File: src/rtl/rf_pkg.sv
// Shared constants, command opcodes and controller state encoding for rf_access_ctrl.
package rf_pkg;

  localparam int DATA_W   = 10;
  localparam int ADDR_W   = 3;
  localparam int NUM_REGS = 8;
  localparam int WR_LIMIT = 4;

  typedef enum logic [1:0] {
    OP_READ  = 2'b00,
    OP_WRITE = 2'b01,
    OP_DUMP  = 2'b10,
    OP_PAIR  = 2'b11
  } op_e;

  typedef enum logic [2:0] {
    S_IDLE,
    S_WR,
    S_RD,
    S_PAIR,
    S_PAIR2,
    S_DUMP,
    S_DUMP_WAIT,
    S_RSP_WAIT
  } state_e;

endpackage

File: src/rtl/rf_rsp_slot.sv
// One-entry response holding register; contents stay frozen while valid && !ready.
module rf_rsp_slot
  import rf_pkg::*;
(
  input  logic              clk,
  input  logic              rst,
  input  logic              load,
  input  logic [ADDR_W-1:0] load_addr,
  input  logic [DATA_W-1:0] load_data,
  input  logic              load_err,
  input  logic              load_last,
  input  logic              ready,
  output logic              valid,
  output logic [ADDR_W-1:0] addr,
  output logic [DATA_W-1:0] data,
  output logic              err,
  output logic              last
);

  always_ff @(posedge clk) begin
    if (rst) begin
      valid <= 1'b0;
      addr  <= '0;
      data  <= '0;
      err   <= 1'b0;
      last  <= 1'b0;
    end else if (load) begin
      valid <= 1'b1;
      addr  <= load_addr;
      data  <= load_data;
      err   <= load_err;
      last  <= load_last;
    end else if (ready) begin
      valid <= 1'b0;
    end
  end

endmodule

File: src/rtl/rf_access_ctrl.sv
// Command-driven initiator for the 8x10 register file (READ/WRITE/PAIR/DUMP).
// Optional write protection of addresses >= WR_LIMIT is enabled by defining RF_WPROT_EN.
module rf_access_ctrl
  import rf_pkg::*;
(
  input  logic              clk,
  input  logic              rst,
  input  logic              cmd_valid,
  output logic              cmd_ready,
  input  logic [1:0]        cmd_op,
  input  logic [ADDR_W-1:0] cmd_addr,
  input  logic [DATA_W-1:0] cmd_wdata,
  output logic              rsp_valid,
  input  logic              rsp_ready,
  output logic [ADDR_W-1:0] rsp_addr,
  output logic [DATA_W-1:0] rsp_data,
  output logic              rsp_err,
  output logic              rsp_last,
  output logic              busy,
  output logic              rf_we,
  output logic [ADDR_W-1:0] rf_waddr,
  output logic [DATA_W-1:0] rf_wdata,
  output logic [ADDR_W-1:0] rf_raddr1,
  output logic [ADDR_W-1:0] rf_raddr2,
  input  logic [DATA_W-1:0] rf_rdata1,
  input  logic [DATA_W-1:0] rf_rdata2
);

  localparam logic [ADDR_W-1:0] LAST_IDX = ADDR_W'(NUM_REGS - 1);

  state_e            state, state_n;
  logic              cmd_ready_n, busy_n;
  logic              we_n;
  logic [ADDR_W-1:0] waddr_n, raddr1_n, raddr2_n;
  logic [DATA_W-1:0] wdata_n;
  logic [ADDR_W-1:0] idx, idx_n;
  logic [ADDR_W-1:0] hold_addr, hold_addr_n;
  logic [DATA_W-1:0] hold_data, hold_data_n;
  logic              wr_err, wr_err_n;
  logic              prot;
  logic              hs;

  logic              load;
  logic [ADDR_W-1:0] load_addr;
  logic [DATA_W-1:0] load_data;
  logic              load_err;
  logic              load_last;

`ifdef RF_WPROT_EN
  assign prot = (cmd_addr >= ADDR_W'(WR_LIMIT));
`else
  assign prot = 1'b0;
`endif

  assign hs = rsp_valid && rsp_ready;

  always_ff @(posedge clk) begin
    if (rst) begin
      state     <= S_IDLE;
      cmd_ready <= 1'b1;
      busy      <= 1'b0;
      rf_we     <= 1'b0;
      rf_waddr  <= '0;
      rf_wdata  <= '0;
      rf_raddr1 <= '0;
      rf_raddr2 <= '0;
      idx       <= '0;
      hold_addr <= '0;
      hold_data <= '0;
      wr_err    <= 1'b0;
    end else begin
      state     <= state_n;
      cmd_ready <= cmd_ready_n;
      busy      <= busy_n;
      rf_we     <= we_n;
      rf_waddr  <= waddr_n;
      rf_wdata  <= wdata_n;
      rf_raddr1 <= raddr1_n;
      rf_raddr2 <= raddr2_n;
      idx       <= idx_n;
      hold_addr <= hold_addr_n;
      hold_data <= hold_data_n;
      wr_err    <= wr_err_n;
    end
  end

  always_comb begin
    state_n     = state;
    we_n        = 1'b0;
    waddr_n     = rf_waddr;
    wdata_n     = rf_wdata;
    raddr1_n    = rf_raddr1;
    raddr2_n    = rf_raddr2;
    idx_n       = idx;
    hold_addr_n = hold_addr;
    hold_data_n = hold_data;
    wr_err_n    = wr_err;
    load        = 1'b0;
    load_addr   = rf_raddr1;
    load_data   = rf_rdata1;
    load_err    = 1'b0;
    load_last   = 1'b1;

    case (state)
      S_IDLE: begin
        if (cmd_valid && cmd_ready) begin
          case (op_e'(cmd_op))
            OP_WRITE: begin
              state_n  = S_WR;
              we_n     = !prot;
              waddr_n  = cmd_addr;
              wdata_n  = cmd_wdata;
              wr_err_n = prot;
            end
            OP_READ: begin
              state_n  = S_RD;
              raddr1_n = cmd_addr;
            end
            OP_PAIR: begin
              state_n  = S_PAIR;
              raddr1_n = cmd_addr;
              raddr2_n = cmd_addr + ADDR_W'(1);
            end
            default: begin
              state_n  = S_DUMP;
              raddr1_n = '0;
              idx_n    = '0;
            end
          endcase
        end
      end
      // File has taken the write at this edge; respond alongside it
      S_WR: begin
        load      = 1'b1;
        load_addr = rf_waddr;
        load_data = rf_wdata;
        load_err  = wr_err;
        state_n   = S_RSP_WAIT;
      end
      S_RD: begin
        load    = 1'b1;
        state_n = S_RSP_WAIT;
      end
      S_PAIR: begin
        load        = 1'b1;
        load_last   = 1'b0;
        hold_addr_n = rf_raddr2;
        hold_data_n = rf_rdata2;
        state_n     = S_PAIR2;
      end
      S_PAIR2: begin
        if (hs) begin
          load      = 1'b1;
          load_addr = hold_addr;
          load_data = hold_data;
          state_n   = S_RSP_WAIT;
        end
      end
      S_DUMP: begin
        load      = 1'b1;
        load_last = (idx == LAST_IDX);
        state_n   = S_DUMP_WAIT;
      end
      S_DUMP_WAIT: begin
        if (hs) begin
          if (idx == LAST_IDX) begin
            state_n = S_IDLE;
          end else begin
            idx_n    = idx + ADDR_W'(1);
            raddr1_n = idx + ADDR_W'(1);
            state_n  = S_DUMP;
          end
        end
      end
      S_RSP_WAIT: begin
        if (hs) state_n = S_IDLE;
      end
      default: state_n = S_IDLE;
    endcase

    busy_n      = (state_n != S_IDLE);
    cmd_ready_n = (state_n == S_IDLE) && !(load || (rsp_valid && !rsp_ready));
  end

  rf_rsp_slot u_rsp_slot (
    .clk       (clk),
    .rst       (rst),
    .load      (load),
    .load_addr (load_addr),
    .load_data (load_data),
    .load_err  (load_err),
    .load_last (load_last),
    .ready     (rsp_ready),
    .valid     (rsp_valid),
    .addr      (rsp_addr),
    .data      (rsp_data),
    .err       (rsp_err),
    .last      (rsp_last)
  );

endmodule

File: config.mk
export PLATFORM = ihp-sg13g2
export DESIGN_NAME = rf_access_ctrl
export DESIGN_NICKNAME = d
export VERILOG_FILES = /design/src/rtl/rf_pkg.sv /design/src/rtl/rf_rsp_slot.sv /design/src/rtl/rf_access_ctrl.sv
export SDC_FILE = /design/constraint.sdc
export NUM_CORES = 1
export LEC_CHECK = 0
export BUFFER_PORTS_ARGS = -buffer_cell sg13g2_buf_4
export CORE_MARGIN = 20
export CORE_UTILIZATION = 25
export DETAILED_ROUTE_END_ITERATION = 6
export PLACE_DENSITY_LB_ADDON = 0.12
export SETUP_SLACK_MARGIN = 0.5
export SLEW_MARGIN = 20
export SYNTH_ARGS = -nofsm -noshare
export SYNTH_HDL_FRONTEND = slang
export SYNTH_SLANG_ARGS = --single-unit
export TNS_END_PERCENT = 30
File: constraint.sdc
create_clock -name clk -period 2.85 [get_ports clk]
set_clock_uncertainty 0.05 [all_clocks]
set_input_delay 0.4275 -clock clk [delete_from_list [all_inputs] [get_ports clk]]
set_output_delay 0.4275 -clock clk [all_outputs]
set_load 0.01 [all_outputs]
==> results of run 1 <==
## flip-flops by register name (all words and copies together), names as in the netlist
register	count
u_rsp_slot.data	10
u_rsp_slot.valid	1
state	3
idx	3
rf_wdata	10
busy	1
hold_data	10
hold_addr	3
rf_waddr	3
rf_we	1
rf_raddr2	3
cmd_ready	1
u_rsp_slot.addr	3
rf_raddr1	3
u_rsp_slot.last	1
## worst min-delay path by stage
stage	to	cells past startpoint	slack, ps
floorplan	hold_data[3]	2	230
global placement	hold_addr[0]	2	240
detailed placement	u_rsp_slot.addr[1]	2	230
CTS	u_rsp_slot.addr[1]	2	240
global route	hold_addr[1]	2	260
finish	u_rsp_slot.addr[1]	2	240
## cell type report
type	instances	share of cell area
Clock buffer	9	0.0297
Inverter	19	0.0145
Multi-Input combinational cell	256	0.339
Sequential cell	56	0.384
Tie cell	57	0.0580
Timing Repair Buffer	97	0.175
## synthesized netlist by cell type, drive strengths merged
library cell   n  share of area
a221oi         1         0.0026
a21oi         49          0.091
xnor2          4          0.010
nor2          23          0.031
nand4          3         0.0059
and2           7          0.012
nor3          22          0.037
mux2           6          0.020
nor4           2         0.0039
dfrbpq        56           0.49
or2            3         0.0049
tiehi          1         0.0013
nand2b        12          0.020
inv           19          0.019
tielo          1         0.0013
nand3         18          0.029
nor2b          3         0.0049
o21ai         27          0.044
nand3b         2         0.0046
a22oi          3         0.0058
buf           24          0.052
a21o           3         0.0068
nand2         63          0.089
and3           3         0.0068
xor2           2         0.0052
## worst min-delay path, cell delays in order (launching register included)
cell and delay (ps):
dfrbpq_1 180, nand3_1 40, o21ai_1 40
## logic make-up after synthesis
kind of cell | Yosys count | synth area share
AND/OR/NAND/NOR | 161 | 0.249
AO/OA/AOI/OAI | 83 | 0.150
flip-flops | 56 | 0.493
buffers and inverters | 43 | 0.0701
XOR/XNOR | 6 | 0.0157
multiplexers | 6 | 0.0199
other | 2 | 0.00261
## where the power goes
part / internal, mW / switching, mW
sequential: 1.27 / 0.0697
combinational: 0.325 / 0.409
clock: 0.233 / 0.194
## metal layers
layer / GRT usage / routed length (um) / vias to the layer above / part of all wire
Metal1: - / - / 1456 / -
Metal2: 0.116 / 6510 / 1211 / 0.49
Metal3: 0.0940 / 6710 / 21 / 0.50
Metal4: 0 / 87 / 0 / 0.0065
Metal5: 0 / 0 / - / 0
==> flow_summary.ini, run 1 <==
[critical_path]
cp-end-kind = flop
criticalPathCategory = flop to flop
crit_start = state[2]
critPathTopFamily = simple AND/OR/NAND/NOR gates
r2r_end = busy
cp.arrival_ps = 1610
r2r_start = state[2]
cp.required_ps = 2860
crit_end = busy
cp_num_buf_inv = 1
cp.depth = 6
rrSetupSlack_ps = 1250
ff2ff_path_depth = 6
crit_chain = buf_1 > nand3b_1 > nor3_1 > a21oi_1 > nand4_1 > and2_1
start_kind = flop
cpPeakStageDelay_ps = 330
crit_slowest_cell = nand3b_1
crit_fanout = 8

[timing]
tns_ps = 0
fmaxAchievable_mhz = 626
setup_viol = 0
fin_crit_ps = 1600
maxSlewHeadroom = 0.841
rsz0062_at_grt = false
post-route-period-util = 0.560
whs_ps = 236
worstMarginPinSlew_ps = 398
final_max_slew_viol_count = 0
hold_violations = 0
drv_fanout = 0
setup_ws_ps = 1250

[detailed_routing]
wl_per_cell_um = 26.9
ant_nets = 0
drt_iter0_drc = 74
vias_per_cell = 5.44
wirelength_mm = 13.3
remaining_drc_errors = 0
vias = 2688
first_pass_iters = 4

[yosys]
yosysWarnings = 1
synth.avg_cell_area_sq_um = 15.6
netlist_area_sq_mm = 0.00556
synth-seq-area-share = 0.493
synth_seq_cells = 56
synth.distinct_cells = 35
postSynthCellCount = 357

[clocking]
worstSkewPairLatency_ps = 180
post_cts.repair.setup_buffers = 0
numCtsBuffers = 9
ctsHoldBuffers = 0
cts_resized = 0
cts_max_path_buffers = 2
root_buffer = buf_8
clk_pin_slew_ps = 30
cts_sinks = 56
cts_tree = built
htree_levels = 3

[layout]
antenna_cells = 0
seqCellArea_sq_mm = 0.00274
n_fill_cell = 1444
post-route-util = 0.334
fin_nets = 535
layout-drive-gt1-share = 0.223
layout-area-overhead-vs-synth_pct = 28.3
final_cell_count_no_fill = 494
fin_area_sq_mm = 0.00714
multi_input_area_sq_mm = 0.00242
final_cell_mix = buf_4, dfrbpq_1, tiehi
final_common_cell = buf_4

[die]
core_area_sq_mm = 0.0214
std_cell_rows = 38
die_h_um = 189
io_pins = 77
start_util = 0.260
die_w_um = 189
die-area_sq_mm = 0.0358
taps = 0

[placement]
pre_cts_ws_ps = 1120
port_buffers = 75
placed_cell_area_sq_mm = 0.00693
globalplace.congestion = 0.516
dp.cells = 485
post-dp-hpwl_mm = 11.0

[global_routing]
grtUsageTotal = 0.0520
grt_antenna_before_repair = 0
grt-ovfl-total = 0
grt_pass1_vias = 3033
grt_max_degree = 9
grt_pass1_wl_mm = 20.6

[pwr]
power.leakage_nw = 917
vdd_drop_max_v = 0.00534
totalPowerFinal_mw = 2.51
p_per_area_mw_per_mm2 = 351

[min_path]
hold_start = u_rsp_slot.addr[1]
hold_path.class = flop to flop

[job]
maxCapViolCount = 0

[outcome]
status = completed
(Power assumes the default switching activity.)
==> run 2, diff against run 1 <==
==> constraint.sdc (replaced) <==
create_clock -name clk -period 1.4 [get_ports clk]
set_clock_uncertainty 0.05 [all_clocks]
set_input_delay 0.21 -clock clk [delete_from_list [all_inputs] [get_ports clk]]
set_output_delay 0.21 -clock clk [all_outputs]
set_load 0.01 [all_outputs]
==> run 2 against run 1 <==
Compared with the run above: register-to-register slack worse by 1000 ps; critical endpoint is now cmd_ready; first-iteration DRC count is 42% higher; clock power is 120% higher; largest power group unchanged; sequential power is 110% higher; flip-flop and latch count stayed put; largest cell class unchanged; final cell count is 11% higher; combinational power grew to 2.6 times the previous value; wire length is 4.8% higher; via count is 5.2% higher; maximum frequency is 38% higher; core utilization is 3.3 points higher.
==> flow_summary.ini, run 2 (synthesis results as in run 1) <==
[outcome]
status = completed

[clocking]
numCtsBuffers = 9
ctsHoldBuffers = 0
cts_max_path_buffers = 2
htree_levels = 3
root_buffer = buf_8
cts_sinks = 56
worstSkewPairLatency_ps = 180
clk_pin_slew_ps = 30
cts_tree = built

[critical_path]
crit_top_cell = a21oi_1
cp.arrival_ps = 1160
crit_slowest_cell = dfrbpq_2
rrSetupSlack_ps = 240
criticalPathCategory = flop to flop
cp_num_buf_inv = 3
crit_end = cmd_ready
critPathTopFamily = compound AO/OA/AOI/OAI gates
start_kind = flop
cp.depth = 8
crit_chain = buf_8 > buf_1 > nand2_2 > a21oi_1 > a21o_1 > nand4_1 > buf_2 > a21oi_1
crit_fanout = 6
cpPeakStageDelay_ps = 210
cp.required_ps = 1410
r2r_end = cmd_ready
crit_start = state[1]
ff2ff_path_depth = 8
r2r_start = state[1]
cp-end-kind = flop

[global_routing]
grt_pass1_wl_mm = 21.0
grt_pass1_vias = 3063
grtUsageTotal = 0.0526
grt_max_degree = 9
grt_antenna_before_repair = 0
grt-ovfl-total = 0

[timing]
post-route-period-util = 0.826
fin_crit_ps = 1160
drv_fanout = 0
fmaxAchievable_mhz = 865
final_max_slew_viol_count = 0
worstMarginPinSlew_ps = 239
maxSlewHeadroom = 0.905
setup_ws_ps = 244
whs_ps = 137
setup_viol = 0
hold_violations = 0
tns_ps = 0
rsz0062_at_grt = true

[pwr]
totalPowerFinal_mw = 5.63
power.internal_mw = 4.11
seqPwrFrac = 0.488
p_per_area_mw_per_mm2 = 718
sw_frac_of_total = 0.269
p_switching_mw = 1.52
comb_power_share = 0.345
power.leakage_nw = 874
vdd_drop_max_v = 0.0118
p_clk_frac = 0.167

[detailed_routing]
wirelength_mm = 13.9
first_pass_iters = 4
drt_iter0_drc = 105
metal3_wirelength_mm = 6.64
wl_per_cell_um = 25.4
remaining_drc_errors = 0
wl_metal4_um = 160
vias_per_cell = 5.15
vias = 2827
ant_nets = 0
wl_metal2_mm = 7.15

[placement]
post-dp-hpwl_mm = 11.0
dp.cells = 495
port_buffers = 75
pre_cts_ws_ps = 57.1
globalplace.congestion = 0.507

[die]
die_w_um = 189
die-area_sq_mm = 0.0358
std_cell_rows = 38
core_area_sq_mm = 0.0214
start_util = 0.260
taps = 0
die_h_um = 189
io_pins = 77

[layout]
final_cell_count_no_fill = 549
fin_nets = 583
layout-drive-gt1-share = 0.302
antenna_cells = 0
final_common_cell = buf_4
layout-area-overhead-vs-synth_pct = 40.9
reg_top3 = hold_data: 10 flops, rf_wdata: 10 flops, u_rsp_slot.data: 10 flops
final_cell_mix = buf_4, tiehi, buf_1

[min_path]
hold_path.class = input pin to flop

[job]
maxCapViolCount = 0
-- run 2: cell types whose count changed in the layout (fill, tap and decap cells not counted), sizes merged --
| cell | change |
|---|---|
| buf | +55 |
-- run 2: metrics by stage --
step           instance area, sq um   util
4_1_cts                        7710  0.361
5_1_grt                        7840  0.367
3_3_place_gp                   7030  0.329
6_report                       7840  0.367
3_5_place_dp                   7030  0.329
2_1_floorplan                  5980      -
-- run 2: worst min path at each step --
stage | startpoint | end | slack (ps) | cells past startpoint
after floorplan | hold_data[3] | hold_data[3] | 230 | 2
after global placement | u_rsp_slot.addr[2] | u_rsp_slot.addr[2] | 240 | 2
after detailed placement | u_rsp_slot.addr[2] | u_rsp_slot.addr[2] | 240 | 2
after CTS | rst | state[0] | 130 | 2
after global routing | cmd_wdata[1] | rf_wdata[1] | 130 | 3
final | rst | state[0] | 140 | 2
-- run 2: power by group through the flow --
stage	Clock, mW	Combinational [mW]	Sequential, mW
after floorplan	0	0.991	2.76
after global placement	0	1.57	2.77
after detailed placement	0	1.55	2.78
after CTS	0.973	1.86	2.75
after global routing	1.03	2.14	2.78
final	0.939	1.94	2.75
-- run 2: timing repair --
item                       CTS  global route
setup endpoints to repair   56            56
pin swaps                   14            13
resized for setup           39            18
setup buffers               29             9
-- run 2: layer usage --
metal / vias up / share of wire / track usage
Metal4: 0 / 0.011 / 0.00149
Metal3: 22 / 0.48 / 0.0922
Metal1: 1569 / - / -
Metal5: - / 0 / 0
Metal2: 1236 / 0.51 / 0.120
-- run 2: area by class of cell --
cell class                 instances  area [sq um]
clock buffer                      16           263
fill                            1452         13500
inverter                          19           103
multi-input combinational        256          2530
sequential                        56          2750
tie                               57           414
timing repair buffer             145          1780
==> run 3, diff against run 2 <==
==> constraint.sdc (replaced) <==
create_clock -name clk -period 1.1 [get_ports clk]
set_clock_uncertainty 0.05 [all_clocks]
set_input_delay 0.165 -clock clk [delete_from_list [all_inputs] [get_ports clk]]
set_output_delay 0.165 -clock clk [all_outputs]
set_load 0.01 [all_outputs]
==> run 3 against run 2 <==
Compared with the run above: the run now ends with setup timing unresolved; total power rose by 34%; die area did not move; first-iteration DRC count rose by 1.9%; critical endpoint is now rf_raddr1[0].
==> flow_summary.ini, run 3 (synthesis results as in run 1) <==
[timing]
setup_ws_ps = -56.2
hold_violations = 0
final_max_slew_viol_count = 0
maxSlewHeadroom = 0.921
worstMarginPinSlew_ps = 199
rsz0062_at_grt = true
fin_crit_ps = 1160
fmaxAchievable_mhz = 865
post-route-period-util = 1.05
drv_fanout = 0
whs_ps = 98.3
setup_viol = 16

[placement]
dp.cells = 532
post-dp-hpwl_mm = 11.4
globalplace.congestion = 0.512
port_buffers = 75

[detailed_routing]
wirelength_mm = 13.9
remaining_drc_errors = 0
vias = 2850
first_pass_iters = 4
drt_iter0_drc = 107
vias_per_cell = 5.12
wl_per_cell_um = 25.0
ant_nets = 0

[clocking]
cts_max_path_buffers = 2
htree_levels = 3
ctsHoldBuffers = 0
worstSkewPairLatency_ps = 180
root_buffer = buf_8
cts_sinks = 56
clk_pin_slew_ps = 40
numCtsBuffers = 9
cts_tree = built

[global_routing]
grt_pass1_vias = 3138
grt_pass1_wl_mm = 21.1
grt_antenna_before_repair = 0
gr-usage-metal4 = 0
busiest_layer = Metal2
grtUsageTotal = 0.0530
gr-usage-metal2 = 0.122
metal3_usage = 0.0927
grt-ovfl-total = 0
grt_max_degree = 9

[die]
start_util = 0.260
die_w_um = 189
die_h_um = 189
die-area_sq_mm = 0.0358
std_cell_rows = 38
taps = 0
io_pins = 77
core_area_sq_mm = 0.0214

[layout]
layout-area-overhead-vs-synth_pct = 49.2
layout-drive-gt1-share = 0.372
reg_top3 = hold_data: 10 flops, rf_wdata: 10 flops, u_rsp_slot.data: 10 flops
final_common_cell = buf_1
fin_nets = 591
antenna_cells = 0
final_cell_mix = buf_1, tiehi, buf_4
final_cell_count_no_fill = 557

[critical_path]
crit_chain = nor2b_2 > nand4_1 > a22oi_1 > buf_2 > nand2b_1 > a21oi_1
rrSetupSlack_ps = -60
start_kind = flop
cp.required_ps = 1110
criticalPathCategory = flop to flop
cp-end-kind = flop
cpPeakStageDelay_ps = 230
crit_slowest_cell = dfrbpq_2
crit_fanout = 8
critPathTopFamily = simple AND/OR/NAND/NOR gates
cp_num_buf_inv = 1
cp.arrival_ps = 1160

[pwr]
p_per_area_mw_per_mm2 = 910
vdd_drop_max_v = 0.00918
power.leakage_nw = 862

[outcome]
status = finished, violations left
violations = setup timing

[job]
maxCapViolCount = 0

[min_path]
hold_path.class = input pin to flop
==> run 3: changes by cell type in the layout (fill, tap and decap cells not counted), moves of 3 or more <==
cell      delta
buf_1        +6
buf_4       -30
buf_8       +32
dfrbpq_1    -30
dfrbpq_2    +30
nor2_1       -3
nor2_2       +3
nor3_1       -4
nor3_2       +4
==> run 3: final timing paths <==
| path | cells past startpoint | end | start |
|---|---|---|---|
| min | 3 | rf_wdata[0] | cmd_wdata[0] |
| min reg2reg | 2 | hold_data[1] | hold_data[1] |
| max reg2reg | 6 | rf_raddr1[0] | state[1] |
| max | 6 | rf_raddr1[0] | state[1] |
==> run 3: final cells by class <==
type                       instances  area (sq um)
clock buffer                      16           263
fill                            1420         13100
inverter                          19           105
multi-input combinational        256          2570
sequential                        56          2810
tie                               57           414
timing repair buffer             153          2140
==> run 3: layer usage <==
metal | share of wire | wire length [um] | up-vias
Metal3 | 0.48 | 6740 | 23
Metal5 | 0 | 0 | -
Metal2 | 0.51 | 7080 | 1247
Metal1 | - | - | 1580
Metal4 | 0.0074 | 103 | 0
==> run 3: worst register-to-register path: stages, from the launching register on <==
cell and delay, ps:
dfrbpq_2 230, nor2b_2 150, nand4_1 200, a22oi_1 150, buf_2 130, nand2b_1 80, a21oi_1 60
==> run 3: report_power, final <==
group          internal, mW  switching, mW
combinational          1.53           1.22
clock                 0.675          0.535
sequential             3.36          0.237
total                  5.57           1.99
==> run 3: timing repair <==
action | CTS | global route
pin swaps | 22 | 20
setup buffers | 4 | 5
setup endpoints to repair | 93 | 93
gates resized for setup | 67 | 50
==> run 3: per-stage QoR <==
stage | setup TNS, ps | power (mW) | util | cell area [sq um] | setup slack (ps)
floorplan | -673 | 4.78 | - | 5980 | -64.1
global placement | -1230 | 5.76 | 0.345 | 7380 | -130
detailed placement | -1770 | 5.75 | 0.345 | 7380 | -135
CTS | -328 | 7.39 | 0.375 | 8010 | -26.0
global route | -3660 | 7.98 | 0.388 | 8300 | -127
finish | -312 | 7.56 | 0.388 | 8300 | -56.2
